$ cat src/rtl/ps2_ascii_fifo.sv
// ps2_ascii_fifo: turns PS/2 set-2 scan-code bytes into ASCII key presses.
// Tracks the break and extended prefixes and the Shift, Ctrl and Caps Lock state.
// Translated bytes go into a show-ahead FIFO that the CPU pops.
module ps2_ascii_fifo #(
    parameter int AW = 3
) (
    input  logic          clk,
    input  logic          rst_n,
    input  logic [7:0]    code,
    input  logic          code_valid,
    input  logic          rd_en,
    input  logic          clear,
    output logic [7:0]    rd_data,
    output logic          rd_valid,
    output logic [AW:0]   count,
    output logic          overflow,
    output logic          shift_o,
    output logic          ctrl_o,
    output logic          caps_o
);

    localparam int DEPTH = 1 << AW;
    localparam logic [AW:0] FULL_COUNT = (AW + 1)'(DEPTH);

    typedef enum logic [1:0] {IDLE, BRK, EXT, EXT_BRK} state_t;

    state_t        state_q, state_d;
    logic          shiftL_q, shiftL_d, shiftR_q, shiftR_d;
    logic          ctrl_q, ctrl_d, caps_q, caps_d;
    logic          shift, isLetter;
    logic [7:0]    plainChar, shiftChar, keyChar, extChar, pushByte;
    logic [AW:0]   wrPtr_q, wrPtr_d, rdPtr_q, rdPtr_d, used;
    logic          overflow_q, overflow_d;
    logic          full, empty, pushReq, doPush, doPop;
    logic [7:0]    mem_q [DEPTH];

    assign shift = shiftL_q | shiftR_q;

    // Look up a non-extended key and apply the modifiers to get its character.
    always_comb begin
        isLetter  = 1'b0;
        plainChar = 8'h00;
        shiftChar = 8'h00;
        keyChar   = 8'h00;
        case (code)
            8'h1C: begin isLetter = 1'b1; plainChar = 8'h61; end
            8'h32: begin isLetter = 1'b1; plainChar = 8'h62; end
            8'h21: begin isLetter = 1'b1; plainChar = 8'h63; end
            8'h23: begin isLetter = 1'b1; plainChar = 8'h64; end
            8'h24: begin isLetter = 1'b1; plainChar = 8'h65; end
            8'h2B: begin isLetter = 1'b1; plainChar = 8'h66; end
            8'h34: begin isLetter = 1'b1; plainChar = 8'h67; end
            8'h33: begin isLetter = 1'b1; plainChar = 8'h68; end
            8'h43: begin isLetter = 1'b1; plainChar = 8'h69; end
            8'h3B: begin isLetter = 1'b1; plainChar = 8'h6A; end
            8'h42: begin isLetter = 1'b1; plainChar = 8'h6B; end
            8'h4B: begin isLetter = 1'b1; plainChar = 8'h6C; end
            8'h3A: begin isLetter = 1'b1; plainChar = 8'h6D; end
            8'h31: begin isLetter = 1'b1; plainChar = 8'h6E; end
            8'h44: begin isLetter = 1'b1; plainChar = 8'h6F; end
            8'h4D: begin isLetter = 1'b1; plainChar = 8'h70; end
            8'h15: begin isLetter = 1'b1; plainChar = 8'h71; end
            8'h2D: begin isLetter = 1'b1; plainChar = 8'h72; end
            8'h1B: begin isLetter = 1'b1; plainChar = 8'h73; end
            8'h2C: begin isLetter = 1'b1; plainChar = 8'h74; end
            8'h3C: begin isLetter = 1'b1; plainChar = 8'h75; end
            8'h2A: begin isLetter = 1'b1; plainChar = 8'h76; end
            8'h1D: begin isLetter = 1'b1; plainChar = 8'h77; end
            8'h22: begin isLetter = 1'b1; plainChar = 8'h78; end
            8'h35: begin isLetter = 1'b1; plainChar = 8'h79; end
            8'h1A: begin isLetter = 1'b1; plainChar = 8'h7A; end
            8'h45: begin plainChar = 8'h30; shiftChar = 8'h29; end
            8'h16: begin plainChar = 8'h31; shiftChar = 8'h21; end
            8'h1E: begin plainChar = 8'h32; shiftChar = 8'h40; end
            8'h26: begin plainChar = 8'h33; shiftChar = 8'h23; end
            8'h25: begin plainChar = 8'h34; shiftChar = 8'h24; end
            8'h2E: begin plainChar = 8'h35; shiftChar = 8'h25; end
            8'h36: begin plainChar = 8'h36; shiftChar = 8'h5E; end
            8'h3D: begin plainChar = 8'h37; shiftChar = 8'h26; end
            8'h3E: begin plainChar = 8'h38; shiftChar = 8'h2A; end
            8'h46: begin plainChar = 8'h39; shiftChar = 8'h28; end
            8'h4E: begin plainChar = 8'h2D; shiftChar = 8'h5F; end
            8'h55: begin plainChar = 8'h3D; shiftChar = 8'h2B; end
            8'h54: begin plainChar = 8'h5B; shiftChar = 8'h7B; end
            8'h5B: begin plainChar = 8'h5D; shiftChar = 8'h7D; end
            8'h5D: begin plainChar = 8'h5C; shiftChar = 8'h7C; end
            8'h4C: begin plainChar = 8'h3B; shiftChar = 8'h3A; end
            8'h52: begin plainChar = 8'h27; shiftChar = 8'h22; end
            8'h0E: begin plainChar = 8'h60; shiftChar = 8'h7E; end
            8'h41: begin plainChar = 8'h2C; shiftChar = 8'h3C; end
            8'h49: begin plainChar = 8'h2E; shiftChar = 8'h3E; end
            8'h4A: begin plainChar = 8'h2F; shiftChar = 8'h3F; end
            8'h29: begin plainChar = 8'h20; shiftChar = 8'h20; end
            8'h5A: begin plainChar = 8'h0D; shiftChar = 8'h0D; end
            8'h66: begin plainChar = 8'h08; shiftChar = 8'h08; end
            8'h0D: begin plainChar = 8'h09; shiftChar = 8'h09; end
            8'h76: begin plainChar = 8'h1B; shiftChar = 8'h1B; end
            default: begin plainChar = 8'h00; shiftChar = 8'h00; end
        endcase
        if (isLetter) begin
            if (ctrl_q)
                keyChar = plainChar & 8'h1F;
            else if (shift ^ caps_q)
                keyChar = plainChar - 8'h20;
            else
                keyChar = plainChar;
        end else begin
            keyChar = shift ? shiftChar : plainChar;
        end
    end

    // Characters for the keys that follow an E0 prefix (keypad Enter, keypad slash, arrows).
    always_comb begin
        extChar = 8'h00;
        case (code)
            8'h5A:   extChar = 8'h0D;
            8'h4A:   extChar = 8'h2F;
            8'h75:   extChar = 8'h80;
            8'h72:   extChar = 8'h81;
            8'h6B:   extChar = 8'h82;
            8'h74:   extChar = 8'h83;
            default: extChar = 8'h00;
        endcase
    end

    // Prefix FSM: decides modifier changes and which byte (if any) a received code pushes.
    always_comb begin
        state_d  = state_q;
        shiftL_d = shiftL_q;
        shiftR_d = shiftR_q;
        ctrl_d   = ctrl_q;
        caps_d   = caps_q;
        pushByte = 8'h00;
        if (code_valid) begin
            unique case (state_q)
                IDLE: begin
                    case (code)
                        8'hF0:   state_d  = BRK;
                        8'hE0:   state_d  = EXT;
                        8'h12:   shiftL_d = 1'b1;
                        8'h59:   shiftR_d = 1'b1;
                        8'h14:   ctrl_d   = 1'b1;
                        8'h58:   caps_d   = ~caps_q;
                        default: pushByte = keyChar;
                    endcase
                end
                BRK: begin
                    state_d = IDLE;
                    case (code)
                        8'h12:   shiftL_d = 1'b0;
                        8'h59:   shiftR_d = 1'b0;
                        8'h14:   ctrl_d   = 1'b0;
                        default: state_d  = IDLE;
                    endcase
                end
                EXT: begin
                    if (code == 8'hF0) begin
                        state_d = EXT_BRK;
                    end else begin
                        state_d = IDLE;
                        if (code == 8'h14)
                            ctrl_d = 1'b1;
                        pushByte = extChar;
                    end
                end
                EXT_BRK: begin
                    state_d = IDLE;
                    if (code == 8'h14)
                        ctrl_d = 1'b0;
                end
                default: state_d = IDLE;
            endcase
        end
    end

    // FIFO control: clear wins, a full FIFO only accepts a push when a pop frees a slot.
    always_comb begin
        used       = wrPtr_q - rdPtr_q;
        full       = (used == FULL_COUNT);
        empty      = (used == '0);
        pushReq    = code_valid && (pushByte != 8'h00);
        wrPtr_d    = wrPtr_q;
        rdPtr_d    = rdPtr_q;
        overflow_d = overflow_q;
        doPush     = 1'b0;
        doPop      = 1'b0;
        if (clear) begin
            wrPtr_d    = '0;
            rdPtr_d    = '0;
            overflow_d = 1'b0;
        end else begin
            doPop  = rd_en && !empty;
            doPush = pushReq && (!full || rd_en);
            if (pushReq && full && !rd_en)
                overflow_d = 1'b1;
            if (doPop)
                rdPtr_d = rdPtr_q + 1'b1;
            if (doPush)
                wrPtr_d = wrPtr_q + 1'b1;
        end
    end

    // State, modifier, pointer and overflow registers.
    always_ff @(posedge clk or negedge rst_n) begin
        if (!rst_n) begin
            state_q    <= IDLE;
            shiftL_q   <= 1'b0;
            shiftR_q   <= 1'b0;
            ctrl_q     <= 1'b0;
            caps_q     <= 1'b0;
            wrPtr_q    <= '0;
            rdPtr_q    <= '0;
            overflow_q <= 1'b0;
        end else begin
            state_q    <= state_d;
            shiftL_q   <= shiftL_d;
            shiftR_q   <= shiftR_d;
            ctrl_q     <= ctrl_d;
            caps_q     <= caps_d;
            wrPtr_q    <= wrPtr_d;
            rdPtr_q    <= rdPtr_d;
            overflow_q <= overflow_d;
        end
    end

    // FIFO storage; entries need no reset because reads are gated by empty.
    always_ff @(posedge clk) begin
        if (doPush)
            mem_q[wrPtr_q[AW-1:0]] <= pushByte;
    end

    assign rd_valid = !empty;
    assign rd_data  = empty ? 8'h00 : mem_q[rdPtr_q[AW-1:0]];
    assign count    = used;
    assign overflow = overflow_q;
    assign shift_o  = shift;
    assign ctrl_o   = ctrl_q;
    assign caps_o   = caps_q;

endmodule

$ cat config.mk
export PLATFORM = ihp-sg13g2
export DESIGN_NAME = ps2_ascii_fifo
export DESIGN_NICKNAME = d
export VERILOG_FILES = /design/src/rtl/ps2_ascii_fifo.sv
export SDC_FILE = /design/constraint.sdc
export NUM_CORES = 1
export LEC_CHECK = 0
export ABC_AREA = 1
export BUFFER_PORTS_ARGS = -buffer_cell sg13g2_buf_2
export CAP_MARGIN = 20
export CORE_ASPECT_RATIO = 0.7
export CORE_MARGIN = 24
export CORE_UTILIZATION = 25
export DETAILED_ROUTE_END_ITERATION = 10
export GPL_TIMING_DRIVEN = 0
export MAX_ROUTING_LAYER = Metal4
export SYNTH_ARGS = -nofsm -noshare
export SYNTH_HDL_FRONTEND = slang
export SYNTH_SLANG_ARGS = --single-unit
$ cat constraint.sdc
create_clock -name clk -period 4.3 [get_ports clk]
set_input_delay 0.86 -clock clk [delete_from_list [all_inputs] [get_ports clk]]
set_output_delay 0.86 -clock clk [all_outputs]
set_load 0.005 [all_outputs]
== Word level (Yosys, flattened, before mapping) ==
Memories as Yosys holds them, arrays and structs flattened.
Index checks and enable logic that the tools add are counted.

* Register bits after elaboration: 15
* Memory bits (writable): 64
* Memories: 1

{| class="wikitable"
|+ Memories
! memory !! words !! width !! rd ports !! clocked after memory_dff !! wr ports !! RTL line !! text
|-
| mem_q || 8 || 8 || 1 || 0 || 1 || 35 || <nowiki>logic [7:0] mem_q [DEPTH];</nowiki>
|}

* Add/subtract/negate cells: 4
* Equal/unequal tests: 73
* Mux-type cells: 35
* Bitwise logic cells: 3
* Reduce and logical (&&, ||, !) cells: 24

{| class="wikitable"
|+ Operators with widths
! cell !! count
|-
| one-hot mux 7 bit (52 select lines) || 1
|-
| equality test 8 x 7 -> 1 bit (second input constant) || 26
|-
| equality test 8 x 6 -> 1 bit (second input constant) || 23
|-
| one-hot mux 7 bit (26 select lines) || 1
|-
| equality test 8 x 5 -> 1 bit (second input constant) || 9
|-
| two-way mux 8 bit || 8
|-
| one-hot mux 8 bit (6 select lines) || 1
|-
| OR reduction 26 bit || 1
|-
| equality test 8 x 4 -> 1 bit (second input constant) || 2
|-
| equality test 8 bit (second input constant) || 2
|-
| two-way mux 4 bit || 4
|-
| one-hot mux 8 bit (2 select lines) || 1
|-
| two-way mux 1 bit || 13
|-
| adder 4 x 1 -> 4 bit (second input constant) || 2
|-
| AND reduction 4 bit || 2
|-
| nonzero test 2 bit || 4
|-
| nonzero test 8 bit || 1
|-
| subtractor 8 x 6 -> 8 bit (second input constant) || 1
|-
| != test 2 x 1 -> 1 bit (second input constant) || 3
|-
| != test 2 bit (second input constant) || 3
|-
| one-hot mux 2 bit (3 select lines) || 1
|-
| AND reduction 3 bit || 2
|-
| OR reduction 6 bit || 1
|-
| logical AND 1 bit || 5
|-
| other kinds (18) || 22
|}

== Longest topological paths before layout ==
Gate-level depths: netlist of the first run.

* Word-level depth: 15
* Mapped depth: 25
* Mapped depth without buffers: 22

== Worst setup path after synthesis of the first run ==
Ideal clock, no wire load.

* Path kind: input to register
* From: input code[7]
* To: memory mem_q[0][6]
* Library setup time: 118 ps
* Data arrival time: 2462 ps
* Setup slack: 1720 ps
* Cell stages on the path: 25
* Cell sequence: inv_4 > nand2_2 > nor2_2 > buf_8 > nand2_1 > nand2_2 > nor2b_2 > inv_1 > nor2_2 > nand3_1 > nor2_2 > nand2_1 > nand2_1 > nand2_1 > nand2_1 > nand2_2 > nand2_2 > nor2_1 > nor2b_2 > nor3_2 > buf_8 > nand3_1 > buf_4 > nand2_2 > nand2_2

* Word-level cells in the longest chain between the ends: 15
* Elaborated cells between the ends (all ways): 83
* Those cells by class: add/sub: 1; eq/ne: 62; mux: 15; reduce/logical: 5

{| class="wikitable"
|+ Ends and longest elaborated chain
! element !! RTL line !! text
|-
| start: declaration || 9 || <nowiki>input logic [7:0] code,</nowiki>
|-
| equality test 8 x 7 -> 1 bit (tied with other cells) || 45 || <nowiki>case (code)</nowiki>
|-
| one-hot mux 7 bit (52 select lines) || 45 ||
|-
| subtractor 8 x 6 -> 8 bit || 104 || <nowiki>keyChar = plainChar - 8'h20;</nowiki>
|-
| two-way mux 8 bit || 103 || <nowiki>else if (shift ^ caps_q)</nowiki>
|-
| two-way mux 8 bit || 101 || <nowiki>if (ctrl_q)</nowiki>
|-
| two-way mux 8 bit || 100 || <nowiki>if (isLetter) begin</nowiki>
|-
| two-way mux 8 bit || 137 || <nowiki>case (code)</nowiki>
|-
| one-hot mux 8 bit (2 select lines) * || 135 || <nowiki>unique case (state_q)</nowiki>
|-
| two-way mux 8 bit * || 134 || <nowiki>if (code_valid) begin</nowiki>
|-
| nonzero test 8 bit || 181 || <nowiki>pushReq = code_valid && (pushByte != 8'h00);</nowiki>
|-
| logical AND 1 bit || 181 ||
|-
| logical AND 1 bit || 193 || <nowiki>doPush = pushReq && (!full || rd_en);</nowiki>
|-
| two-way mux 1 bit || 187 || <nowiki>if (clear) begin</nowiki>
|-
| two-way mux 1 bit || 228 || <nowiki>if (doPush)</nowiki>
|-
| two-way mux 1 bit (implied by the code) || 229 || <nowiki>mem_q[wrPtr_q[AW-1:0]] <= pushByte;</nowiki>
|-
| end: declaration || 35 ||
|}

Mark *: on every way between the ends. The rest lies on a longest branch, timed or not.

== Final worst setup path of the first run ==
* From: input code[7]
* To: memory mem_q[1][5]

Same word-level chain as after synthesis.

==> metrics.txt, run 1 <==
clk root buf buf_8; synthesized instance count 820; Hold Fails Final Rpt 0; synthesis-to-layout area growth 17.0%; cell area after synthesis 10500 um^2; drt wl/cell 27.2 um; max-cap violation count 0; most common cell in the synthesized netlist nand2_1; vias in the first global route 6172; dominant synthesized flop cell dfrbpq_1; final wirelength 26400 um; Clock transition at path regs 0.03 ns; measured slew at the worst slew-check pin 0.312 ns; CTS Buf Count 17; Die Y 219 um; Cell Rows 44; DRC 0; fin crit share 82.5%; grt total ovfl 0; Vias 5760; top cells by area, synth dfrbpq_1, nand2_1, nand2_2; highest clock rate 282 MHz; RSZ-0062 raised after global routing false; Cell variety after synth 28; initial antenna violation count 0; final cell count without fillers 972; die width 292 um; Yosys top cell by area dfrbpq_1; post-CTS setup repair buffer count 0; Vias/cell 5.93; Max Fanout on Critical Path 8; Worst Path Arrival 3.72 ns; outcome finished, violations left; Antenna Nets Post-Route 0; sequential share of the synthesized area 37.0%; clock latency on the worst-skew pair 0.29 ns; post-CTS sizing 0; placeable core region 40600 um^2; Worst R2R Path Depth 19; fin nets 986; failing checks max-fanout violations; share of layout cells above drive strength 1 19.1%; hold buffer count at cts 0; Final Cell Area 12200 um^2; n_taps 0; hpwl dp 21400 um; placed cells 954; peak supply drop 0.00466 V; slew margin rel. 87.5%; Post-DP Area 11500 um^2; fin. max-slew vios 0; Routability Congestion 0.595; all-layer global routing usage 7.76%; initial core utilization 25.7%; pwr/cell area 222 nW/um^2; H-tree depth 4; Layout Skew 0.00305 ns; syn avg cell area 12.8 um^2; Yosys warning count 1; total negative slack 0 ns; Hold/Removal Path Class flip-flop to flip-flop; initial drt markers 412; Crit path required time 4.47 ns; Tmin final 3.55 ns; Commonest cells post-synth nand2_1, nand2_2, dfrbpq_1; die area 64100 um^2; I/O Pins 30; Setup CP Type input port to flip-flop; first-pass GRT wire length 41400 um; clock sinks 79; setup violators final 0; clock tree buffer depth 2; largest net degree at the start of global routing 17; #FFs+latches synth 79; Pre-antenna DRT Iters 4; max-fanout violation count 1; WHS Path Cells 2; # diodes 0; Critical Path End Type flip-flop; Leak 1830 nW; area share of the largest cell type after synthesis 37.0%; TritonCTS clock tree done; Startpoint Class input port; Finished Core Util 30.1%; Port Buffers 28; Final Power 2.72 mW
-- registers in the layout, indices dropped and copies added, names as in the netlist --
signal and cells:
caps_o 1, ctrl_o 1, mem_q 64, overflow 1, rdPtr_q 4, shiftL_q 1
shiftR_q 1, state_q 2, wrPtr_q 4
-- cells by family (layout without fill, tap and decap cells) --
logic type / count (synthesis) / in the layout / synth area share, %
buffers and inverters: 124 / 213 / 9.70
xor gates and xnor gates: 9 / 9 / 1.25
AOI/OAI and AO/OA: 94 / 94 / 8.22
other: 1 / 64 / 0.0694
DFF: 79 / 79 / 37.0
and+or+nand+nor: 513 / 513 / 43.8
-- final timing paths --
path	from	endpoint	slack (ns)
max	code[7]	mem_q[1][5]	0.75
min	mem_q[4][2]	mem_q[4][2]	0.28
max reg2reg	rdPtr_q[0]	mem_q[1][5]	1.72
min reg2reg	mem_q[4][2]	mem_q[4][2]	0.28
max in group asynchronous	rst_n	wrPtr_q[2]	2.97
min in group asynchronous	rst_n	wrPtr_q[1]	1.02
-- layer usage --
layer	GRT usage, %	wire length (um)	up-vias
Metal5	-	0	-
Metal4	0.0134	741	0
Metal3	10.8	14000	158
Metal2	11.6	11700	2622
Metal1	-	-	2980
-- per-stage QoR --
step | setup WS [ns] | hold slack (ns)
5_1_grt | 0.568 | 0.299
3_3_place_gp | 1.25 | 0.274
2_1_floorplan | 1.72 | 0.266
6_report | 0.753 | 0.285
3_5_place_dp | 0.543 | 0.277
4_1_cts | 0.836 | 0.285
-- worst max-delay path, cell delays in order --
cell and delay (ns):
buf_2 0.09, inv_4 0.03, nand2_2 0.06, nor2_2 0.05, buf_8 0.08, buf_1 0.18, nand2_2 0.08, nand3_1 0.14
nor2_2 0.14, nand4_1 0.27, nand2_1 0.09, nand3_1 0.10, nand2_2 0.06, buf_1 0.24, nor2_1 0.10, nor2b_2 0.11
nor3_2 0.17, buf_8 0.13, buf_1 0.22, buf_8 0.14, buf_1 0.18, nand4_1 0.14, nand2_1 0.06
-- report_power, final --
group / internal, mW / switching [mW]
Clock: 0.557 / 0.246
Combinational: 0.279 / 0.546
Sequential: 1.07 / 0.0251
-- placed cells by master (no fill, tap or decap), types with 16 or more instances in the layout --
cell,n
buf_16,16
tiehi,64
a21oi_1,52
nand4_1,65
nor2_1,72
nand3_1,48
nand2_2,86
nor3_1,23
o21ai_1,40
nor2_2,16
dfrbpq_1,79
inv_1,70
buf_1,64
nand2_1,151
nand2b_1,38
buf_2,31
-- area by class of cell --
type / count / area, um^2
buffer: 43 / 537
timing repair buffer: 71 / 566
sequential: 79 / 3870
clock buffer: 17 / 749
inverter: 81 / 477
fill: 2779 / 28400
clock inverter: 1 / 5.44
multi-input combinational: 616 / 5570
tie: 64 / 464
No activity file was read; power rests on OpenSTA's default activity.
==> run 2, diff against run 1 <==
Clock period 4.3 ns to 2.9 ns, I/O delays scaled along.
==> run 2 against run 1 <==
Compared with the run above: the flow still finishes with violations (max-fanout violations); clock skew rose by 0.0013 ns; non-clock buffer count increased by 7; register-to-register slack got worse by 1.0 ns; die area is the same; final cell count increased by 0.72%; flip-flop and latch count did not move; wire length up 0.75%; critical endpoint is now mem_q[2][1].
==> metrics.txt, run 2 (synthesis gave the netlist of run 1 again) <==
outcome finished, violations left (unchanged); failing checks max-fanout violations (unchanged); DRC 0 (unchanged); clock sinks 79 (unchanged); Multi-input gate area 5610 um^2 (was 5570 um^2); hpwl dp 21400 um (unchanged); Metal2 WL 11800 um (was 11700 um); fin nets 993 (was 986); Final Cell Area 12400 um^2 (was 12200 um^2); max-cap violation count 0 (unchanged); most frequent cells in the layout nand2_1, nand2_2, dfrbpq_1 (unchanged); pwr/cell area 328 nW/um^2 (was 222 nW/um^2); Antenna Nets Post-Route 0 (unchanged); Worst Path Arrival 2.91 ns (was 3.72 ns); Hold/Removal Path Class flip-flop to flip-flop (unchanged); final wirelength 26600 um (was 26400 um); wire length on Metal3 14100 um (was 14000 um); share of layout cells above drive strength 1 21.5% (was 19.1%); fin crit share 94.2%; Hold EP mem_q[0][0] (was mem_q[4][2]); most frequent CP cell nand2_1 (was buf_1); register area 3870 um^2 (unchanged); Die Y 219 um (unchanged); initial core utilization 25.7% (unchanged); Hold Fails Final Rpt 0 (unchanged); most common cell after layout, fill and taps aside nand2_1 (unchanged); Cell Rows 44 (unchanged); Startpoint Class input port (unchanged); Post-DP Area 11500 um^2 (unchanged); highest clock rate 366 MHz; Vias/cell 6.01 (was 5.93); total negative slack 0 ns (unchanged); slew margin rel. 87.9% (was 87.5%); Metal4 WL post-DR 766 um (was 741 um); n_taps 0 (unchanged); setup violators final 0 (unchanged); Vias 5879 (was 5760); Worst R2R Start rdPtr_q[0] (unchanged); min-delay src mem_q[0][0] (was mem_q[4][2]); die width 292 um (unchanged); peak supply drop 0.00695 V (was 0.00466 V); Setup CP Type input port to flip-flop (unchanged); max-fanout violation count 1 (unchanged); WHS Path Cells 2 (unchanged); I/O Pins 30 (unchanged); initial drt markers 409 (was 412); measured slew at the worst slew-check pin 0.304 ns (was 0.312 ns); Layout Skew 0.00435 ns (was 0.00305 ns); Worst path max stage delay 0.16 ns (was 0.27 ns); synthesis-to-layout area growth 18.4% (was 17.0%); first-pass GRT wire length 41400 um (about the same); Critical Path End Type flip-flop (unchanged); Worst R2R Path Depth 20 (was 19); clock latency on the worst-skew pair 0.30 ns (was 0.29 ns); clk root buf buf_8 (unchanged); crit path max-delay cell type nand3_1 (was nand4_1); Pre-antenna DRT Iters 4 (unchanged); Crit path required time 3.07 ns (was 4.47 ns); H-tree depth 4 (unchanged); largest net degree at the start of global routing 17 (unchanged); all-layer global routing usage 7.78% (was 7.76%); Max Fanout on Critical Path 8 (unchanged); placeable core region 40600 um^2 (unchanged); die area 64100 um^2 (unchanged); clock tree buffer depth 2 (unchanged); Port Buffers 28 (unchanged); pre-CTS WS -0.577 ns (was 0.543 ns); Routability Congestion 0.595 (unchanged); Leak 1820 nW (was 1830 nW); hold buffer count at cts 0 (unchanged); # diodes 0 (unchanged); TritonCTS clock tree done (unchanged); post-route setup slack 0.167 ns (was 0.753 ns); Largest register FFs 64 (unchanged); grt total ovfl 0 (unchanged); CTS Buf Count 17 (unchanged); fin. max-slew vios 0 (unchanged); drt wl/cell 27.2 um (about the same); Tmin final 2.73 ns; FF-to-FF setup slack 0.67 ns (was 1.72 ns); fillcell total 2765 (was 2779); R2R Path End mem_q[2][1] (was mem_q[1][5]); vias in the first global route 6177 (was 6172); initial antenna violation count 0 (unchanged); Clock transition at path regs 0.03 ns (about the same)
run 2: report_power, final:
| part | switching [mW] | internal, mW |
|---|---|---|
| combinational | 0.822 | 0.430 |
| sequential | 0.0369 | 1.58 |
| clock | 0.364 | 0.825 |
| total | 1.22 | 2.84 |
run 2: critical path, delay by kind of cell:
family	cells	cell delay, ns
buf+inv	9	0.81
simple gates	18	1.49
run 2: layout make-up:
| cell class | instances | share of cell area (%) |
|---|---|---|
| Multi-Input combinational cell | 616 | 45.3 |
| Inverter | 81 | 3.85 |
| Timing Repair Buffer | 78 | 5.42 |
| Clock inverter | 1 | 0.0439 |
| Buffer | 43 | 4.34 |
| Clock buffer | 17 | 6.05 |
| Sequential cell | 79 | 31.2 |
| Tie cell | 64 | 3.75 |
run 2: through the flow:
step | utilization, % | power, mW | hold WS, ns | cells
floorplan | - | 2.30 | 0.266 | 883
global placement | 27.5 | 2.74 | 0.274 | 911
detailed placement | 28.3 | 2.85 | 0.277 | 954
CTS | 30.2 | 4.05 | 0.285 | 974
global route | 30.5 | 4.26 | 0.299 | 979
finish | 30.5 | 4.06 | 0.286 | 979
run 2: worst max-delay path by stage:
stage,startpoint,endpoint,slack (ns),cells after the start
6_report,code[5],mem_q[2][1],0.17,27
3_3_place_gp,code[7],mem_q[4][5],0.13,21
5_1_grt,code[5],mem_q[1][7],-0.01,27
4_1_cts,code[5],mem_q[3][2],0.01,24
3_5_place_dp,code[7],mem_q[2][1],-0.58,23
2_1_floorplan,code[7],mem_q[0][6],0.60,25
run 2: what timing repair did:
action                     in CTS  in global routing
gates cloned                    0                  0
gates resized for setup         6                 22
setup endpoints to repair      57                 68
setup buffers                   2                  5
pin swaps                       2                  5
run 2: layer usage:
metal	global-route usage (%)	vias up	part of all wire, %
Metal1	-	2995	-
Metal2	11.6	2713	44
Metal3	10.8	171	53
Metal4	0.0336	0	2.9
Metal5	-	-	0
==> run 3, diff against run 2 <==
==> constraint.sdc (replaced) <==
create_clock -name clk -period 2.9 [get_ports clk]
set_input_delay 0.29 -clock clk [delete_from_list [all_inputs] [get_ports clk]]
set_output_delay 0.29 -clock clk [all_outputs]
set_load 0.005 [all_outputs]
==> run 3 against run 2 <==
Compared with the run above: the run still ends with max-fanout violations unresolved; final area fell by 0.94%; critical path depth fell by 3; via count fell by 1.7%; die area did not move; critical path type unchanged; critical endpoint is now mem_q[5][5]; highest routed layer unchanged.
==> metrics.txt, run 3 (synthesis gave the netlist of run 1 again) <==
synthesis-to-layout area growth 17.3% (was 18.4%); die area 64100 um^2 (unchanged); placeable core region 40600 um^2 (unchanged); hpwl dp 21400 um (unchanged); CTS Buf Count 17 (unchanged); Worst R2R Start rdPtr_q[0] (unchanged); Buf/Inv on CP 9 (unchanged); clk root buf buf_8 (unchanged); Largest register FFs 64 (unchanged); TritonCTS clock tree done (unchanged); Routability Congestion 0.595 (unchanged); Vias/cell 5.93 (was 6.01); Critical Path End Type flip-flop (unchanged); RSZ-0062 raised after global routing false; final wirelength 26400 um (was 26600 um); Setup CP Type input port to flip-flop (unchanged); Pint 2.83 mW (was 2.84 mW); # diodes 0 (unchanged); Startpoint Class input port (unchanged); Worst Path Arrival 2.87 ns (was 2.91 ns); DRC 0 (unchanged); largest net degree at the start of global routing 17 (unchanged); min-delay src rd_en (was mem_q[0][0]); Max Fanout on Critical Path 8 (unchanged); Leak 1830 nW (was 1820 nW); most frequent cells in the layout nand2_1, nand2_2, dfrbpq_1 (unchanged); peak supply drop 0.00693 V (was 0.00695 V); Sw Pwr 1.22 mW (about the same); Vias 5777 (was 5879); Cell Rows 44 (unchanged); Final Cell Area 12300 um^2 (was 12400 um^2); initial drt markers 438 (was 409); clock sinks 79 (unchanged); die width 292 um (unchanged); Antenna Nets Post-Route 0 (unchanged); highest clock rate 372 MHz (was 366 MHz); measured slew at the worst slew-check pin 0.301 ns (was 0.304 ns); most common cell after layout, fill and taps aside nand2_1 (unchanged); max-fanout violation count 1 (unchanged); share of layout cells above drive strength 1 19.9% (was 21.5%); fin. max-slew vios 0 (unchanged); initial antenna violation count 0 (unchanged); crit path max-delay cell type nor3_2 (was nand3_1); n_taps 0 (unchanged); clock tree buffer depth 2 (unchanged); Post-DP Area 11500 um^2 (unchanged); Metal2 WL 11800 um (about the same); Clk pwr share 29.5% (was 29.3%); family with the most delay on the worst path simple AND/OR/NAND/NOR gates (unchanged); H-tree depth 4 (unchanged); Tmin final 2.69 ns (was 2.73 ns); outcome finished, violations left (unchanged); sw frac 30.1% (about the same); drt wl/cell 27.1 um (was 27.2 um); vias in the first global route 6172 (was 6177); fin nets 988 (was 993); Hold Fails Final Rpt 0 (unchanged); Sequential Power Share 40.1% (was 39.9%); WHS Path Cells 3 (was 2); Hold/Removal Path Class input port to flip-flop (was flip-flop to flip-flop); pre-CTS WS -0.287 ns (was -0.577 ns); Worst R2R Path Depth 19 (was 20); grt total ovfl 0 (unchanged); worst path cell trace buf_2, inv_4, nand2_1, nor2_2, buf_8, buf_1, nand2_1, nand3_1, nor2_2, nand3_1, nor2_2, nand3_1, nand3_1, nand2_2, buf_2, nor2_1, nor2b_2, nor3_2, buf_8, buf_2, buf_8, buf_1, nand4_1, nand2_1; most frequent CP cell nand3_1 (was nand2_1); initial core utilization 25.7% (unchanged); I/O Pins 30 (unchanged); setup violators final 0 (unchanged); Worst path max stage delay 0.17 ns (was 0.16 ns); max-cap violation count 0 (unchanged); Metal4 WL post-DR 685 um (was 766 um); wire length on Metal3 14000 um (was 14100 um); Hold EP rdPtr_q[0] (was mem_q[0][0]); FF-to-FF setup slack 0.47 ns (was 0.67 ns); Pre-antenna DRT Iters 4 (unchanged); top layer in use Metal4 (unchanged); post-route setup slack 0.211 ns (was 0.167 ns); Layout Skew 0.00432 ns (was 0.00435 ns); failing checks max-fanout violations (unchanged); R2R Path End mem_q[5][5] (was mem_q[2][1]); Die Y 219 um (unchanged); clock latency on the worst-skew pair 0.30 ns (about the same); share of total power in combinational logic 30.4% (was 30.8%); Port Buffers 28 (unchanged); slew margin rel. 88.0% (was 87.9%); first-pass GRT wire length 41400 um (about the same); Clock transition at path regs 0.03 ns (about the same); total negative slack 0 ns (unchanged); pwr/cell area 330 nW/um^2 (was 328 nW/um^2); all-layer global routing usage 7.76% (was 7.78%); fin crit share 92.7% (was 94.2%); Crit path required time 3.08 ns (was 3.07 ns)
-- run 3: power groups by stage --
stage	Sequential, mW	Clock [mW]	Combinational, mW
5_1_grt	1.63	1.25	1.37
3_5_place_dp	1.63	0	1.21
2_1_floorplan	1.62	0	0.680
4_1_cts	1.62	1.20	1.22
6_report	1.62	1.19	1.23
3_3_place_gp	1.63	0	1.11
-- run 3: routing by layer --
layer   vias to the layer above  global-route usage, %
Metal1                     2979                      -
Metal3                      153                   10.8
Metal5                        -                      -
Metal4                        0                 0.0134
Metal2                     2645                   11.6
-- run 3: per-stage QoR --
stage | utilization [%] | cells | hold slack [ns] | total power [mW]
2_1_floorplan | - | 883 | 0.266 | 2.30
3_3_place_gp | 27.5 | 911 | 0.274 | 2.74
3_5_place_dp | 28.3 | 954 | 0.277 | 2.85
4_1_cts | 30.1 | 972 | 0.211 | 4.04
5_1_grt | 30.2 | 974 | 0.229 | 4.24
6_report | 30.2 | 974 | 0.230 | 4.05
-- run 3: worst reg2reg max path, stage by stage (launching register included) --
cell      delay [ns]
dfrbpq_1        0.17
buf_1           0.10
buf_1           0.19
inv_1           0.18
nor2_1          0.13
nor2_1          0.06
a21oi_1         0.11
nor2_1          0.06
nor2_1          0.07
xor2_1          0.14
inv_1           0.06
nand3_1         0.06
inv_1           0.06
nor3_2          0.19
buf_8           0.13
buf_2           0.15
buf_8           0.11
buf_1           0.15
nand4_1         0.13
nand2_1         0.06
-- run 3: worst max path at each step --
stage,to,startpoint,cells past startpoint
CTS,mem_q[1][2],code[7],23
detailed placement,mem_q[2][1],code[7],23
global route,mem_q[4][5],code[5],26
floorplan,mem_q[0][6],code[7],25
global placement,mem_q[4][5],code[7],21
finish,mem_q[5][5],code[5],24
-- run 3: repair_timing --
item	4_1_cts	5_1_grt
hold buffers	0	0
endpoints found under the setup margin	0	51
setup buffers	0	2
resized for setup	0	8
-- run 3: layout make-up --
type	instances	area, um^2
Buffer	43	537
Fill cell	2775	28400
Clock inverter	1	5.44
Timing Repair Buffer	73	593
Tie cell	64	464
Inverter	81	477
Multi-Input combinational cell	616	5580
Sequential cell	79	3870
Clock buffer	17	749
